$ cat src/rtl/alu_pkg.sv
// Shared ALU package: multiplier state encoding, operand width and the
// start-to-done latency the hazard/stall unit budgets for.
package alu_pkg;

    localparam int MUL_WIDTH   = 16;
    localparam int MUL_LATENCY = 17;

    typedef enum logic [1:0] {
        IDLE = 2'b00,
        RUN  = 2'b01,
        DONE = 2'b10
    } mul_state_e;

endpackage

$ cat src/rtl/booth_mult_16bit_if.sv
// Multiplier request/result bundle.
//   start  : request a multiply (honoured only when busy=0)
//   A, B   : signed multiplicand / multiplier, captured at the start edge
//   busy   : operation in flight (drives the execute-stage stall)
//   done   : one-cycle pulse, P valid in the same cycle
//   P      : registered signed product, held until the next done
interface booth_mult_16bit_if
    import alu_pkg::*;
#(
    parameter int WIDTH = MUL_WIDTH
);
    logic               start;
    logic [WIDTH-1:0]   A;
    logic [WIDTH-1:0]   B;
    logic               busy;
    logic               done;
    logic [2*WIDTH-1:0] P;

    modport master (output start, A, B, input  busy, done, P);
    modport slave  (input  start, A, B, output busy, done, P);
endinterface

$ cat src/rtl/booth_mult_16bit_booth_step.sv
// One radix-2 Booth iteration, purely combinational.
//   acc_in  : {U[WIDTH:0], L[WIDTH-1:0], q}
//   areg    : captured multiplicand
//   acc_out : accumulator after add/sub on U and a 1-bit arithmetic shift
module booth_step
    import alu_pkg::*;
#(
    parameter int WIDTH = MUL_WIDTH
) (
    input  logic [2*WIDTH+1:0] acc_in,
    input  logic [WIDTH-1:0]   areg,
    output logic [2*WIDTH+1:0] acc_out
);
    localparam logic [WIDTH:0] ONE = {{WIDTH{1'b0}}, 1'b1};

    logic [WIDTH:0]   u;
    logic [WIDTH-1:0] l;
    logic             q;
    logic [WIDTH:0]   a_ext;
    logic [WIDTH:0]   sum;

    assign {u, l, q} = acc_in;
    // U carries one guard bit so -2^(WIDTH-1) * -2^(WIDTH-1) cannot overflow.
    assign a_ext     = {areg[WIDTH-1], areg};

    always_comb begin
        sum = u;
        unique case ({l[0], q})
            2'b01:   sum = u + a_ext;
            2'b10:   sum = u + ~a_ext + ONE;
            default: sum = u;
        endcase
        // Arithmetic shift: replicate U's MSB, the old L[0] becomes the new q.
        acc_out = {sum[WIDTH], sum, l};
    end
endmodule

$ cat src/rtl/booth_mult_16bit.sv
// Multi-cycle radix-2 Booth signed multiplier for the execute stage.
//   clk : clock, all state on posedge
//   rst : synchronous active-high reset; aborts an operation in flight
//   bus : slave side of booth_mult_16bit_if (start/A/B in, busy/done/P out)
// One Booth step per RUN cycle, WIDTH steps per product, then a one-cycle
// DONE that can reload immediately for back-to-back operation.
module booth_mult_16bit
    import alu_pkg::*;
#(
    parameter int WIDTH = MUL_WIDTH
) (
    input  logic                clk,
    input  logic                rst,
    booth_mult_16bit_if.slave   bus
);
    localparam int CW = $clog2(WIDTH);

    mul_state_e         state, state_nxt;
    logic [CW-1:0]      count;
    logic [2*WIDTH+1:0] acc;
    logic [2*WIDTH+1:0] acc_step;
    logic [WIDTH-1:0]   areg;
    logic [2*WIDTH-1:0] p_q;
    logic               load;
    logic               last;

    booth_step #(.WIDTH(WIDTH)) u_step (
        .acc_in  (acc),
        .areg    (areg),
        .acc_out (acc_step)
    );

    assign last = (count == CW'(WIDTH - 1));

    always_comb begin
        state_nxt = state;
        load      = 1'b0;
        unique case (state)
            IDLE: if (bus.start) begin
                load      = 1'b1;
                state_nxt = RUN;
            end
            RUN:  if (last) state_nxt = DONE;
            DONE: begin
                // start in DONE reloads without an idle bubble
                if (bus.start) begin
                    load      = 1'b1;
                    state_nxt = RUN;
                end else begin
                    state_nxt = IDLE;
                end
            end
            default: state_nxt = IDLE;
        endcase
    end

    always_ff @(posedge clk) begin
        if (rst) begin
            state <= IDLE;
            count <= '0;
            acc   <= '0;
            areg  <= '0;
            p_q   <= '0;
        end else begin
            state <= state_nxt;
            if (load) begin
                acc   <= {{(WIDTH+1){1'b0}}, bus.B, 1'b0};
                areg  <= bus.A;
                count <= '0;
            end else if (state == RUN) begin
                acc   <= acc_step;
                count <= count + CW'(1);
                // Product is {U[WIDTH-1:0], L} of the final shifted value.
                if (last) p_q <= acc_step[2*WIDTH:1];
            end
        end
    end

    assign bus.busy = (state == RUN);
    assign bus.done = (state == DONE);
    assign bus.P    = p_q;
endmodule

$ cat src/flat_wrapper.sv
// flat-port wrapper written by rule: the top's interface ports become plain ports
module booth_mult_16bit_flat import alu_pkg::*;
#(
    parameter int WIDTH = MUL_WIDTH
)
  (clk, rst, bus_start, bus_A, bus_B, bus_busy, bus_done, bus_P);
  booth_mult_16bit_if #(.WIDTH(WIDTH)) bus_i ();
  input  logic clk;
  input  logic rst;
  input wire logic [$bits(bus_i.start)-1:0] bus_start;
  input wire logic [$bits(bus_i.A)-1:0] bus_A;
  input wire logic [$bits(bus_i.B)-1:0] bus_B;
  output wire logic [$bits(bus_i.busy)-1:0] bus_busy;
  output wire logic [$bits(bus_i.done)-1:0] bus_done;
  output wire logic [$bits(bus_i.P)-1:0] bus_P;
  assign bus_i.start = bus_start;
  assign bus_i.A = bus_A;
  assign bus_i.B = bus_B;
  assign bus_busy = bus_i.busy;
  assign bus_done = bus_i.done;
  assign bus_P = bus_i.P;
  booth_mult_16bit #(.WIDTH(WIDTH)) u_core (.clk(clk), .rst(rst), .bus(bus_i));
endmodule
$ cat config.mk
export PLATFORM = asap7
export DESIGN_NAME = booth_mult_16bit_flat
export DESIGN_NICKNAME = d
export VERILOG_FILES = /design/src/rtl/alu_pkg.sv /design/src/rtl/booth_mult_16bit_if.sv /design/src/rtl/booth_mult_16bit_booth_step.sv /design/src/rtl/booth_mult_16bit.sv /design/src/flat_wrapper.sv
export SDC_FILE = /design/constraint.sdc
export NUM_CORES = 1
export LEC_CHECK = 0
export BUFFER_PORTS_ARGS = -buffer_cell BUFx2_ASAP7_75t_R
export CORE_MARGIN = 1
export CORE_UTILIZATION = 35
export CORNER = WC
export DETAILED_ROUTE_END_ITERATION = 12
export MAX_ROUTING_LAYER = M5
export PLACE_DENSITY = 0.59
export REMOVE_ABC_BUFFERS = 1
export SETUP_SLACK_MARGIN = 5.0
export SYNTH_ARGS = -nofsm -noshare
export SYNTH_HDL_FRONTEND = slang
export SYNTH_SLANG_ARGS = --single-unit
$ cat constraint.sdc
# times in ps, capacitances in fF
create_clock -name clk -period 860 [get_ports clk]
set_input_delay 172 -clock clk [delete_from_list [all_inputs] [get_ports clk]]
set_output_delay 172 -clock clk [all_outputs]
set_load 3 [all_outputs]
## Word-level counts from Yosys, hierarchy flattened

Cells that the tools add are included.
W data, S select, Z words.

| word-level totals | value |
|---|---|
| output and inout port bits | 34 |
| bits in read-only memories | 0 |
| bits in registers | 87 |
| RAM bits | 0 |
| input bits | 35 |
| latch bits | 0 |
| memories | 0 |

| operators by class | value |
|---|---|
| multiply operators | 0 |
| div/mod/pow operators | 0 |
| reduce and logical (&&, ||, !) cells | 6 |
| shift-type cells | 0 |
| add/sub/neg operators | 4 |
| bitwise gates (word level) | 2 |
| muxes and demuxes | 9 |
| $lt $le $gt $ge | 0 |
| eq/ne operators | 7 |

Operators with widths:

| operator | count |
|---|---|
| $mux W17 | 2 |
| $pmux W17 S2 | 1 |
| $add A16 B16 Y17 | 1 |
| $add A17 B1 Y17 const B | 1 |
| $add A17 B17 Y17 | 1 |
| $not A17 Y17 | 1 |
| $pmux W2 S3 | 1 |
| $add A4 B1 Y4 const B | 1 |
| $eq A2 B1 Y1 const B | 2 |
| $eq A2 B2 Y1 const B | 2 |
| $eq A4 B4 Y1 const B | 1 |
| $mux W2 | 2 |
| $reduce_or A2 Y1 | 2 |
| $mux W1 | 3 |
| $reduce_and A3 Y1 | 1 |
| $logic_not A2 Y1 | 1 |
| $ne A2 B1 Y1 const B | 1 |
| $ne A2 B2 Y1 const B | 1 |
| $reduce_and A2 Y1 | 1 |
| $reduce_bool A2 Y1 | 1 |
| $not A1 Y1 | 1 |

## Logic depth before layout (Yosys ltp)

Gate-level depths: netlist of the first run.

| logic depth | value |
|---|---|
| depth after elaboration | 6 |
| gate-level depth with buffers | 13 |
| mapped depth without buffers | 12 |

## Modules after synthesis

A second synthesis of the first run with hierarchy kept.

| second synthesis, totals | value |
|---|---|
| cells, all modules | 820 |
| area total of the unflattened synthesis | 95.062 sq um |

By module, submodules not included:

| module | sequential area each (sq um) | cells an instance | times used | area an instance (sq um) |
|---|---|---|---|---|
| booth_mult_16bit | 25.661 | 471 | 1 | 57.766 |
| booth_step | 0.000 | 349 | 1 | 37.296 |

## Worst setup path after synthesis of the first run

OpenSTA, ideal clock, no wires.

| timing path | value |
|---|---|
| path type | register to register |
| start point | reg u_core.acc[17] |
| end point | reg u_core.acc[26] |
| slack | 203.1 ps |
| stages on the path, launching flop included | 14 |
| arrival | 648.5 ps |
| required time | 851.5 ps |
| path buffers | 1 |
| period minus slack after synthesis | 656.9 ps |
| cells stage by stage | DFFHQNx1 -> INVx2 -> NOR2x1 -> FAx1 -> OR2x2 -> AOI221x1 -> OR3x1 -> AO21x1 -> OA21x2 -> AND4x1 -> AO221x1 -> OR4x1 -> OA211x2 -> BUFx2 |

| on the way | value |
|---|---|
| word-level cells in the longest chain between the ends | 3 |
| elaborated cells on any way between the ends | 4 |
| those cells by class | 3 x add/sub; 1 x mux |

Ends and longest elaborated chain:

| element | RTL line | source |
|---|---|---|
| start: declaration | booth_mult_16bit.sv:20 | `logic [2*WIDTH+1:0] acc;` |
| start signal: assignment | booth_mult_16bit.sv:67 | `acc <= {{(WIDTH+1){1'b0}}, bus.B, 1'b0};` |
| start signal: assignment | booth_mult_16bit.sv:71 | `acc <= acc_step;` |
| $add A17 B17 Y17 | booth_mult_16bit_booth_step.sv:30 | `2'b10: sum = u + ~a_ext + ONE;` |
| $add A17 B1 Y17 | booth_mult_16bit_booth_step.sv:30 |  |
| $pmux W17 S2 (*) | booth_mult_16bit_booth_step.sv:28 | `unique case ({l[0], q})` |

Mark *: on every way between the ends. The rest lies on a longest branch, timed or not.
A chain may end at the register's enable or synchronous reset.

## Worst setup path in the final report of the first run

| timing path | value |
|---|---|
| start point | reg u_core.acc[17] |
| end point | reg u_core.p_q[29] (netlist: u_core.bus.P[29]) |

| on the way | value |
|---|---|
| word-level cells in the longest chain between the ends | 3 |
| elaborated cells on any way between the ends | 4 |
| those cells by class | 3 x add/sub; 1 x mux |

Ends and longest elaborated chain:

| element | RTL line | source |
|---|---|---|
| $add A17 B17 Y17 | booth_mult_16bit_booth_step.sv:30 |  |
| $add A17 B1 Y17 | booth_mult_16bit_booth_step.sv:30 |  |
| $pmux W17 S2 (*) | booth_mult_16bit_booth_step.sv:28 |  |
| end signal: assignment | booth_mult_16bit.sv:74 | `if (last) p_q <= acc_step[2*WIDTH:1];` |
| end: declaration | booth_mult_16bit.sv:23 | `logic [2*WIDTH-1:0] p_q;` |

Marked as above.

==> impl_metrics.env, run 1 <==
export IMPL_status="finished, final reports clean"
export IMPL_netlist_top_cells_area="DFFHQNx1, OA211x2, BUFx2, NAND2x1, OA21x2"
export IMPL_cts_tree="built"
export IMPL_fp_dieArea_um2=323
export IMPL_utilization_pct=37.2
export IMPL_critPathKind="flip-flop to flip-flop"
export IMPL_synth_xor_xnor_area_share_pct=5.84
export IMPL_antenna_left=0
export IMPL_p_sw_mw=0.0752
export IMPL_seqPwrFrac_pct=45.4
export IMPL_slew_headroom_pct=25.9
export IMPL_rows=58
export IMPL_cts_setup_buffers=0
export IMPL_switching_share_pct=32.1
export IMPL_fin_skew_ps=7.72
export IMPL_post_route_period_util_pct=79.5
export IMPL_synth_top_cell_area_share_pct=28.5
export IMPL_min_period_ps=683
export IMPL_cts_buffers=9
export IMPL_synth_comb_area_leader="compound AO/OA/AOI/OAI gates"
export IMPL_required_ps=939
export IMPL_die_w_um=18.0
export IMPL_crit_arrival_ps=762
export IMPL_finalNonFillerCells=853
export IMPL_ys_flop_type="DFFHQNx1"
export IMPL_grt_use_total_pct=9.19
export IMPL_reg2reg_to="u_core.bus.P[29]$_SDFFE_PP0P_"
export IMPL_drtPass1Iterations=4
export IMPL_numPortBuffers=68
export IMPL_synth_simple_gate_area_share_pct=21.9
export IMPL_worstReg2RegStart="u_core.acc[17]$_SDFFE_PP0P_"
export IMPL_power_frac_comb_pct=26.6
export IMPL_cts_root_buffer="BUFx4"
export IMPL_n_antenna_cell=0
export IMPL_startpoint_type="flip-flop"
export IMPL_drive_above_1_share_pct=41.9
export IMPL_fmax_mhz=1460
export IMPL_endpoint_kind="flip-flop"
export IMPL_async_flop_share_pct=0
export IMPL_syn_area_per_cell_um2=0.119
export IMPL_internal_power_mw=0.158
export IMPL_vdd_drop_max_mv=1.17
export IMPL_synth_top_cell_by_area="DFFHQNx1"
export IMPL_slew_viol_final=0
export IMPL_vias=6336
export IMPL_syn_to_final_growth_pct=4.01
export IMPL_ctsHtreeMaxLevel=3
export IMPL_cts_path_max_buffers=2
export IMPL_routed_wl_um=1900
export IMPL_drt_initial_drc_count=128
export IMPL_setup_violations_final=0
export IMPL_core_um2=249
export IMPL_hold_path_class="flip-flop to flip-flop"
export IMPL_layout_setup_ws_ps=177
export IMPL_final_nets=769
export IMPL_routed_via_density=7.43
export IMPL_multiInputGateArea_um2=52.3
export IMPL_yosysMostFrequentCell="BUFx2"
export IMPL_synthCells=748
export IMPL_wl_per_cell_um=2.23
export IMPL_rsz0062_at_grt="no"
export IMPL_cap_violations=0
export IMPL_yosysSeqAreaShare_pct=28.5
export IMPL_total_leakage_power_nw=1190
export IMPL_io_pins=69
export IMPL_finalHoldViolCount=0
export IMPL_grt_pass1_vias=5820
export IMPL_synth_common_cells="BUFx2, DFFHQNx1, INVx1"
export IMPL_cts_resized=0
export IMPL_ys_warn_count=1
export IMPL_cts_sinks=87
export IMPL_crit_start="u_core.acc[17]$_SDFFE_PP0P_"
export IMPL_synth_cell_type_count=43
export IMPL_regArea_um2=25.4
export IMPL_ys_seq_elements=87
export IMPL_r2r_worst_path_cells=12
export IMPL_pwr_density_cell_nw_per_um2=2520
export IMPL_chipHeight_um=18.0
export IMPL_drc=0
export IMPL_endpoint="u_core.bus.P[29]$_SDFFE_PP0P_"
export IMPL_synth_compound_area_share_pct=27.9
export IMPL_setup_tns_ps=0
export IMPL_dpl_hpwl_um=1320
export IMPL_clk_latency_ps=99
export IMPL_path_clk_slew_ps=47
export IMPL_dp_worst_setup_slack_ps=181
export IMPL_power_total_mw=0.234
export IMPL_worst_pin_slew_ps=237
export IMPL_path_max_fanout=6
export IMPL_netlist_area_um2=89.1
export IMPL_grt_pass1_wl_um=2920
export IMPL_hold_buffers=0
export IMPL_fillerInstances=1256
export IMPL_place_inst=837
export IMPL_gp_congestion=0.615
export IMPL_min_delay_start="u_core.bus.P[24]$_SDFFE_PP0P_"
export IMPL_synth_fa_ha_area_share_pct=3.11
export IMPL_r2r_setup_slack_ps=177
export IMPL_grt_overflow_total=0
export IMPL_grt_max_degree=51
export IMPL_initial_core_util_pct=35.7
export IMPL_p_clk_share_pct=28.0
==> logic make-up (layout without fill, tap and decap cells) <==
logic type | count (synthesis) | count (layout)
buffers and inverters | 188 | 177
flip-flops | 87 | 87
AND/OR/NAND/NOR | 213 | 213
XOR/XNOR | 32 | 32
AO/OA/AOI/OAI | 208 | 208
adder cells (fa/ha/maj) | 20 | 20
==> through the flow <==
step | area [µm²] | hold WS, ps
after floorplan | 81.5 | 88.7
after global placement | 90.4 | 93.1
after detailed placement | 90.4 | 92.7
after CTS | 92.7 | 93.5
after global routing | 92.7 | 99.3
final | 92.7 | 93.2
==> power groups by stage <==
stage	clock network, mW	logic (mW)	registers (mW)
floorplan	0	0.0525	0.110
global placement	0	0.0620	0.110
detailed placement	0	0.0619	0.110
CTS	0.0669	0.0622	0.106
global route	0.0697	0.0654	0.107
finish	0.0654	0.0623	0.106
==> worst min-delay path by stage <==
| stage | endpoint | slack, ps | depth (start not counted) |
|---|---|---|---|
| 5_1_grt | u_core.bus.P[24]$_SDFFE_PP0P_ | 99 | 2 |
| 3_3_place_gp | u_core.bus.P[24]$_SDFFE_PP0P_ | 93 | 2 |
| 4_1_cts | u_core.bus.P[24]$_SDFFE_PP0P_ | 94 | 2 |
| 2_1_floorplan | u_core.bus.P[24]$_SDFFE_PP0P_ | 89 | 2 |
| 6_report | u_core.bus.P[24]$_SDFFE_PP0P_ | 93 | 2 |
| 3_5_place_dp | u_core.bus.P[24]$_SDFFE_PP0P_ | 93 | 2 |
==> cell type report <==
cell class              count  area share [%]
inverters                  86            4.12
repair buffers             75            5.91
multi-input cells         473            56.4
clock buffers              11            1.54
clock inverters             5            1.01
flip-flops and latches     87            27.4
well taps                 116            3.65
==> routing by layer <==
layer	track usage (%)	vias to the layer above	wire length (µm)
M3	13.4	326	884
M6	-	0	0
M4	1.80	54	136
M7	-	-	0
M1	-	2505	-
M5	2.07	0	58
M2	17.3	3451	823
==> placed cells by master (no fill, tap or decap), drive strengths merged, types with 2 or more instances in the layout <==
master,Yosys,final
MAJ,18,18
AO32,15,15
AND4,13,13
CKINVDC,0,2
NOR2,9,9
OA22,2,2
OAI22,5,5
BUF,102,86
OR2,21,21
OAI21,9,9
AOI211,3,3
AOI21,8,8
AO22,8,8
NAND3,2,2
FA,2,2
NAND2,63,63
AO211,2,2
OR5,2,2
AO31,3,3
AO21,31,31
OA211,62,62
NOR3,3,3
AOI221,2,2
AND3,34,34
DFFHQN,87,87
XOR2,8,8
AND2,26,26
AO221,7,7
OA31,5,5
XNOR2,24,24
OA21,43,43
INV,86,89
OR4,7,7
OR3,32,32
==> flip-flops by register name (all words and copies together) (netlist names) <==
register / cells
u_core.acc: 33
u_core.areg: 16
u_core.bus.P: 32
u_core.count: 4
u_core.state: 2
==> critical path, cell delays in order (launching register included) <==
cell and delay, ps:
DFFHQNx1 110, INVx2 42, NOR2x1 29, FAx1 60
OR2x2 49, AOI221x1 31, OR3x1 60, AND2x2 38
OR5x1 82, NAND3x1 40, AO211x2 51, AND4x1 45
OR3x1 27
No activity file was read; power rests on OpenSTA's default activity.
==> inputs of run 2 (changes only) <==
==> constraint.sdc (replaced) <==
# times in ps, capacitances in fF
create_clock -name clk -period 689 [get_ports clk]
set_input_delay 137.8 -clock clk [delete_from_list [all_inputs] [get_ports clk]]
set_output_delay 137.8 -clock clk [all_outputs]
set_load 3 [all_outputs]
==> run 2 against run 1 <==
  * Total power up 24%
  * Combinational power up 28%
  * Critical path type unchanged
  * Highest routed layer unchanged
  * Sequential cell count unchanged
  * Largest power group unchanged
  * Critical endpoint unchanged
==> impl_metrics.env, run 2 (same netlist as run 1, synthesis figures left out) <==
export IMPL_status="finished, final reports clean"
export IMPL_vdd_drop_max_mv=1.29
export IMPL_io_pins=69
export IMPL_cts_buffers=9
export IMPL_slew_viol_final=0
export IMPL_final_nets=779
export IMPL_grt_overflow_total=0
export IMPL_clk_latency_ps=98
export IMPL_largest_reg_flops=33
export IMPL_layout_setup_ws_ps=34.1
export IMPL_die_w_um=18.0
export IMPL_drive_above_1_share_pct=42.7
export IMPL_cts_tree="built"
export IMPL_antenna_left=0
export IMPL_vias=6381
export IMPL_core_um2=249
export IMPL_fp_dieArea_um2=323
export IMPL_hold_path_class="primary input to flip-flop"
export IMPL_wl_per_cell_um=2.22
export IMPL_drtPass1Iterations=4
export IMPL_dpl_hpwl_um=1330
export IMPL_min_delay_start="rst"
export IMPL_cts_resized=0
export IMPL_drt_initial_drc_count=164
export IMPL_dr_max_layer_used="M5"
export IMPL_layout_common_cells="DFFHQNx1, INVx1, BUFx2"
export IMPL_numPortBuffers=68
export IMPL_grt_use_total_pct=9.35
export IMPL_wl_m3_um=902
export IMPL_cts_setup_buffers=0
export IMPL_cts_sinks=87
export IMPL_ctsHtreeMaxLevel=3
export IMPL_critPathKind="flip-flop to flip-flop"
export IMPL_path_max_fanout=6
export IMPL_slew_headroom_pct=28.8
export IMPL_design_area_um2=93.5
export IMPL_syn_to_final_growth_pct=4.84
export IMPL_wl_m2_um=814
export IMPL_gp_congestion=0.614
export IMPL_placed_cell_area_um2=91.1
export IMPL_pwr_density_cell_nw_per_um2=3120
export IMPL_cap_violations=0
export IMPL_drc=0
export IMPL_rows=58
export IMPL_setup_tns_ps=0
export IMPL_m4_length_um=132
export IMPL_endpoint_kind="flip-flop"
export IMPL_routed_via_density=7.39
export IMPL_worst_pin_slew_ps=228
export IMPL_dp_worst_setup_slack_ps=38.8
export IMPL_hold_buffers=0
export IMPL_chipHeight_um=18.0
export IMPL_grt_max_degree=51
export IMPL_initial_core_util_pct=35.7
export IMPL_routed_wl_um=1910
export IMPL_fin_skew_ps=6.40
export IMPL_mostFrequentLayoutCell="DFFHQNx1"
export IMPL_setup_violations_final=0
export IMPL_power_total_mw=0.291
export IMPL_whs_ps=79.1
export IMPL_total_leakage_power_nw=1200
export IMPL_startpoint_type="flip-flop"
export IMPL_path_clk_slew_ps=44
export IMPL_finalHoldViolCount=0
export IMPL_rsz0062_at_grt="no"
export IMPL_crit_start="u_core.acc[17]$_SDFFE_PP0P_"
export IMPL_worstReg2RegStart="u_core.acc[17]$_SDFFE_PP0P_"
export IMPL_largest_register="u_core.acc"
export IMPL_grt_pass1_vias=5808
export IMPL_grt_pass1_wl_um=2980
export IMPL_cts_root_buffer="BUFx4"
export IMPL_cts_path_max_buffers=2
export IMPL_required_ps=768
export IMPL_crit_arrival_ps=734
export IMPL_post_route_period_util_pct=95.0
export IMPL_n_antenna_cell=0
export IMPL_fmax_mhz=1530
export IMPL_min_period_ps=655
run 2: per-layer routing:
metal	vias up	track usage (%)
M4	55	1.86
M6	0	-
M2	3483	17.8
M7	-	-
M5	0	2.18
M3	312	13.3
M1	2531	-
run 2: cell type report:
cell class,count,area (µm²)
well taps,116,3.38
fillers,1267,156
multi-input cells,473,52.3
clock buffers,10,1.36
clock inverters,6,0.991
inverters,86,3.82
flip-flops and latches,87,25.4
repair buffers,85,6.24
run 2: stage by stage:
| step | utilization [%] | std cells |
|---|---|---|
| floorplan | - | 646 |
| global placement | 36.5 | 847 |
| detailed placement | 36.5 | 847 |
| CTS | 37.5 | 863 |
| global route | 37.5 | 863 |
| finish | 37.5 | 863 |
run 2: final timing paths:
| path | endpoint | slack [ps] | cells past startpoint |
|---|---|---|---|
| worst min register to register | u_core.bus.P[24]$_SDFFE_PP0P_ | 95 | 2 |
| worst min-delay path | u_core.state[0]$_SDFFE_PP0P_ | 79 | 2 |
| worst max register to register | u_core.bus.P[29]$_SDFFE_PP0P_ | 34 | 12 |
| worst max-delay path | u_core.bus.P[29]$_SDFFE_PP0P_ | 34 | 12 |
run 2: critical path: stages, from the launching register on:
cell      delay (ps)
DFFHQNx1          93
INVx2             34
NOR2x1            27
FAx1              55
OR2x2             50
AOI221x1          31
OR3x1             62
AND2x2            38
OR5x1             82
NAND3x1           41
AO211x2           52
AND4x1            45
OR3x1             26
run 2: where the power goes:
part           internal, mW  total [mW]  switching [mW]
Combinational        0.0390      0.0800          0.0402
Sequential            0.123       0.131         0.00749
Clock                0.0342      0.0804          0.0462
Total                 0.196       0.291          0.0938
==> inputs of run 3 (changes only) <==
--- a/config.mk
+++ b/config.mk
@@ -5,7 +5,7 @@
 export SDC_FILE = /design/constraint.sdc
 export NUM_CORES = 1
 export LEC_CHECK = 0
-export BUFFER_PORTS_ARGS = -buffer_cell BUFx2_ASAP7_75t_R
+export BUFFER_PORTS_ARGS = -buffer_cell BUFx4_ASAP7_75t_R
 export CORE_MARGIN = 1
 export CORE_UTILIZATION = 35
 export CORNER = WC
==> run 3 against run 2 <==
  * Die area stayed put
  * Maximum frequency is 0.79% lower
  * Design area is 2.2% higher
  * Routed wire length is 0.21% higher
  * Clock power is 3.1% higher
  * Critical path type unchanged
  * Critical endpoint unchanged
  * Largest cell class unchanged
  * Highest routed layer unchanged
==> impl_metrics.env, run 3 (same netlist as run 1, synthesis figures left out) <==
export IMPL_status="finished, final reports clean"
export IMPL_crit_start="u_core.acc[17]$_SDFFE_PP0P_"
export IMPL_critPathKind="flip-flop to flip-flop"
export IMPL_fin_skew_ps=7.50
export IMPL_cpMaxStageDelayCell="DFFHQNx1"
export IMPL_reg2reg_to="u_core.bus.P[29]$_SDFFE_PP0P_"
export IMPL_slew_viol_final=0
export IMPL_cp_depth=12
export IMPL_m2_usage_pct=17.6
export IMPL_grt_max_degree=51
export IMPL_syn_to_final_growth_pct=7.10
export IMPL_mostFrequentLayoutCell="DFFHQNx1"
export IMPL_power_frac_comb_pct=27.5
export IMPL_wl_m3_um=903
export IMPL_dpl_hpwl_um=1340
export IMPL_p_sw_mw=0.0945
export IMPL_cts_path_max_buffers=2
export IMPL_vias=6353
export IMPL_chipHeight_um=18.0
export IMPL_grt_overflow_total=0
export IMPL_die_w_um=18.0
export IMPL_numPortBuffers=68
export IMPL_cts_root_buffer="BUFx4"
export IMPL_layout_setup_ws_ps=28.9
export IMPL_fp_dieArea_um2=323
export IMPL_fillerInstances=1279
export IMPL_wl_per_cell_um=2.22
export IMPL_post_route_period_util_pct=95.8
export IMPL_cap_violations=0
export IMPL_cp_cell_sequence="INVx2 -> NOR2x1 -> FAx1 -> OR2x2 -> AOI221x1 -> OR3x1 -> AND2x2 -> OR5x1 -> NAND3x1 -> AO211x2 -> AND4x1 -> OR3x1"
export IMPL_layout_common_cells="DFFHQNx1, INVx1, BUFx4"
export IMPL_worst_pin_slew_ps=228
export IMPL_worstReg2RegStart="u_core.acc[17]$_SDFFE_PP0P_"
export IMPL_n_antenna_cell=0
export IMPL_min_period_ps=660
export IMPL_cpLargestDelayFamily="simple AND/OR/NAND/NOR gates"
export IMPL_hold_path_class="primary input to flip-flop"
export IMPL_grt_pass1_vias=5830
export IMPL_critPathBufInv=1
export IMPL_drive_above_1_share_pct=42.6
export IMPL_grt_m3_usage_pct=13.4
export IMPL_clk_latency_ps=100
export IMPL_placed_cell_area_um2=93.0
export IMPL_total_leakage_power_nw=1290
export IMPL_path_clk_slew_ps=43
export IMPL_drc=0
export IMPL_io_pins=69
export IMPL_path_common_cell="OR3x1"
export IMPL_internal_power_mw=0.200
export IMPL_fmax_mhz=1520
export IMPL_grt_use_total_pct=9.36
export IMPL_r2r_setup_slack_ps=29
export IMPL_cts_setup_buffers=0
export IMPL_switching_share_pct=32.0
export IMPL_design_area_um2=95.5
export IMPL_startpoint_type="flip-flop"
export IMPL_endpoint_kind="flip-flop"
export IMPL_largest_reg_flops=33
export IMPL_wl_m2_um=834
export IMPL_use_m4_pct=1.95
export IMPL_routed_via_density=7.37
export IMPL_cts_sinks=87
export IMPL_endpoint="u_core.bus.P[29]$_SDFFE_PP0P_"
export IMPL_core_um2=249
export IMPL_pwr_density_cell_nw_per_um2=3100
export IMPL_finalHoldViolCount=0
export IMPL_cts_tree="built"
export IMPL_ctsHtreeMaxLevel=3
export IMPL_vdd_drop_max_mv=1.37
export IMPL_final_nets=778
export IMPL_grt_pass1_wl_um=2980
export IMPL_cts_buffers=9
export IMPL_routed_wl_um=1920
export IMPL_p_clk_share_pct=28.1
export IMPL_crit_arrival_ps=739
export IMPL_setup_violations_final=0
export IMPL_slowest_delay_ps=93
export IMPL_dp_worst_setup_slack_ps=34.8
export IMPL_initial_core_util_pct=35.7
export IMPL_slew_headroom_pct=28.8
export IMPL_antenna_left=0
export IMPL_path_max_fanout=6
export IMPL_drtPass1Iterations=4
export IMPL_required_ps=768
export IMPL_largest_register="u_core.acc"
export IMPL_rsz0062_at_grt="no"
export IMPL_drt_initial_drc_count=206
export IMPL_rows=58
export IMPL_m4_length_um=114
export IMPL_power_total_mw=0.296
export IMPL_gp_congestion=0.614
export IMPL_seqPwrFrac_pct=44.4
export IMPL_busiest_layer="M2"
export IMPL_r2r_worst_path_cells=12
-- run 3: how the worst min path moves through the flow --
stage / slack, ps / start / to / cells after the start
floorplan: 89 / u_core.bus.P[24]$_SDFFE_PP0P_ / u_core.bus.P[24]$_SDFFE_PP0P_ / 2
global route: 70 / rst / u_core.state[0]$_SDFFE_PP0P_ / 2
CTS: 71 / rst / u_core.state[0]$_SDFFE_PP0P_ / 2
global placement: 93 / u_core.bus.P[24]$_SDFFE_PP0P_ / u_core.bus.P[24]$_SDFFE_PP0P_ / 2
finish: 74 / rst / u_core.state[0]$_SDFFE_PP0P_ / 2
detailed placement: 92 / u_core.bus.P[24]$_SDFFE_PP0P_ / u_core.bus.P[24]$_SDFFE_PP0P_ / 2
-- run 3: power groups by stage --
stage	registers [mW]	logic (mW)	clock network, mW
2_1_floorplan	0.137	0.0654	0
3_3_place_gp	0.136	0.0809	0
3_5_place_dp	0.136	0.0809	0
4_1_cts	0.131	0.0813	0.0846
5_1_grt	0.132	0.0854	0.0878
6_report	0.131	0.0813	0.0829
-- run 3: metrics by stage --
step	TNS (ps)	instances	util, %	hold slack [ps]
after floorplan	-2789	646	-	88.7
after global placement	0	846	37.3	92.8
after detailed placement	0	846	37.3	91.7
after CTS	0	862	38.3	70.7
after global routing	0	862	38.3	69.7
final	0	862	38.3	74.5
-- run 3: timing repair --
action / in CTS / in global routing
hold buffers: 0 / 0
endpoints found under the setup margin: 0 / 1
gates resized for setup: 0 / 1
-- run 3: cell type report --
cell class / count / area [µm²] / share of cell area (%)
clock buffer: 11 / 1.47 / 1.54
clock inverter: 5 / 0.962 / 1.01
inverter: 86 / 3.83 / 4.02
tap: 116 / 3.38 / 3.54
timing repair buffer: 84 / 8.15 / 8.54
sequential: 87 / 25.4 / 26.6
multi-input combinational: 473 / 52.3 / 54.8
-- run 3: routing by layer --
layer,share of wire [%],vias up
M4,5.9,56
M6,0,0
M3,47,286
M7,0,-
M5,3.3,0
M1,-,2523
M2,44,3488
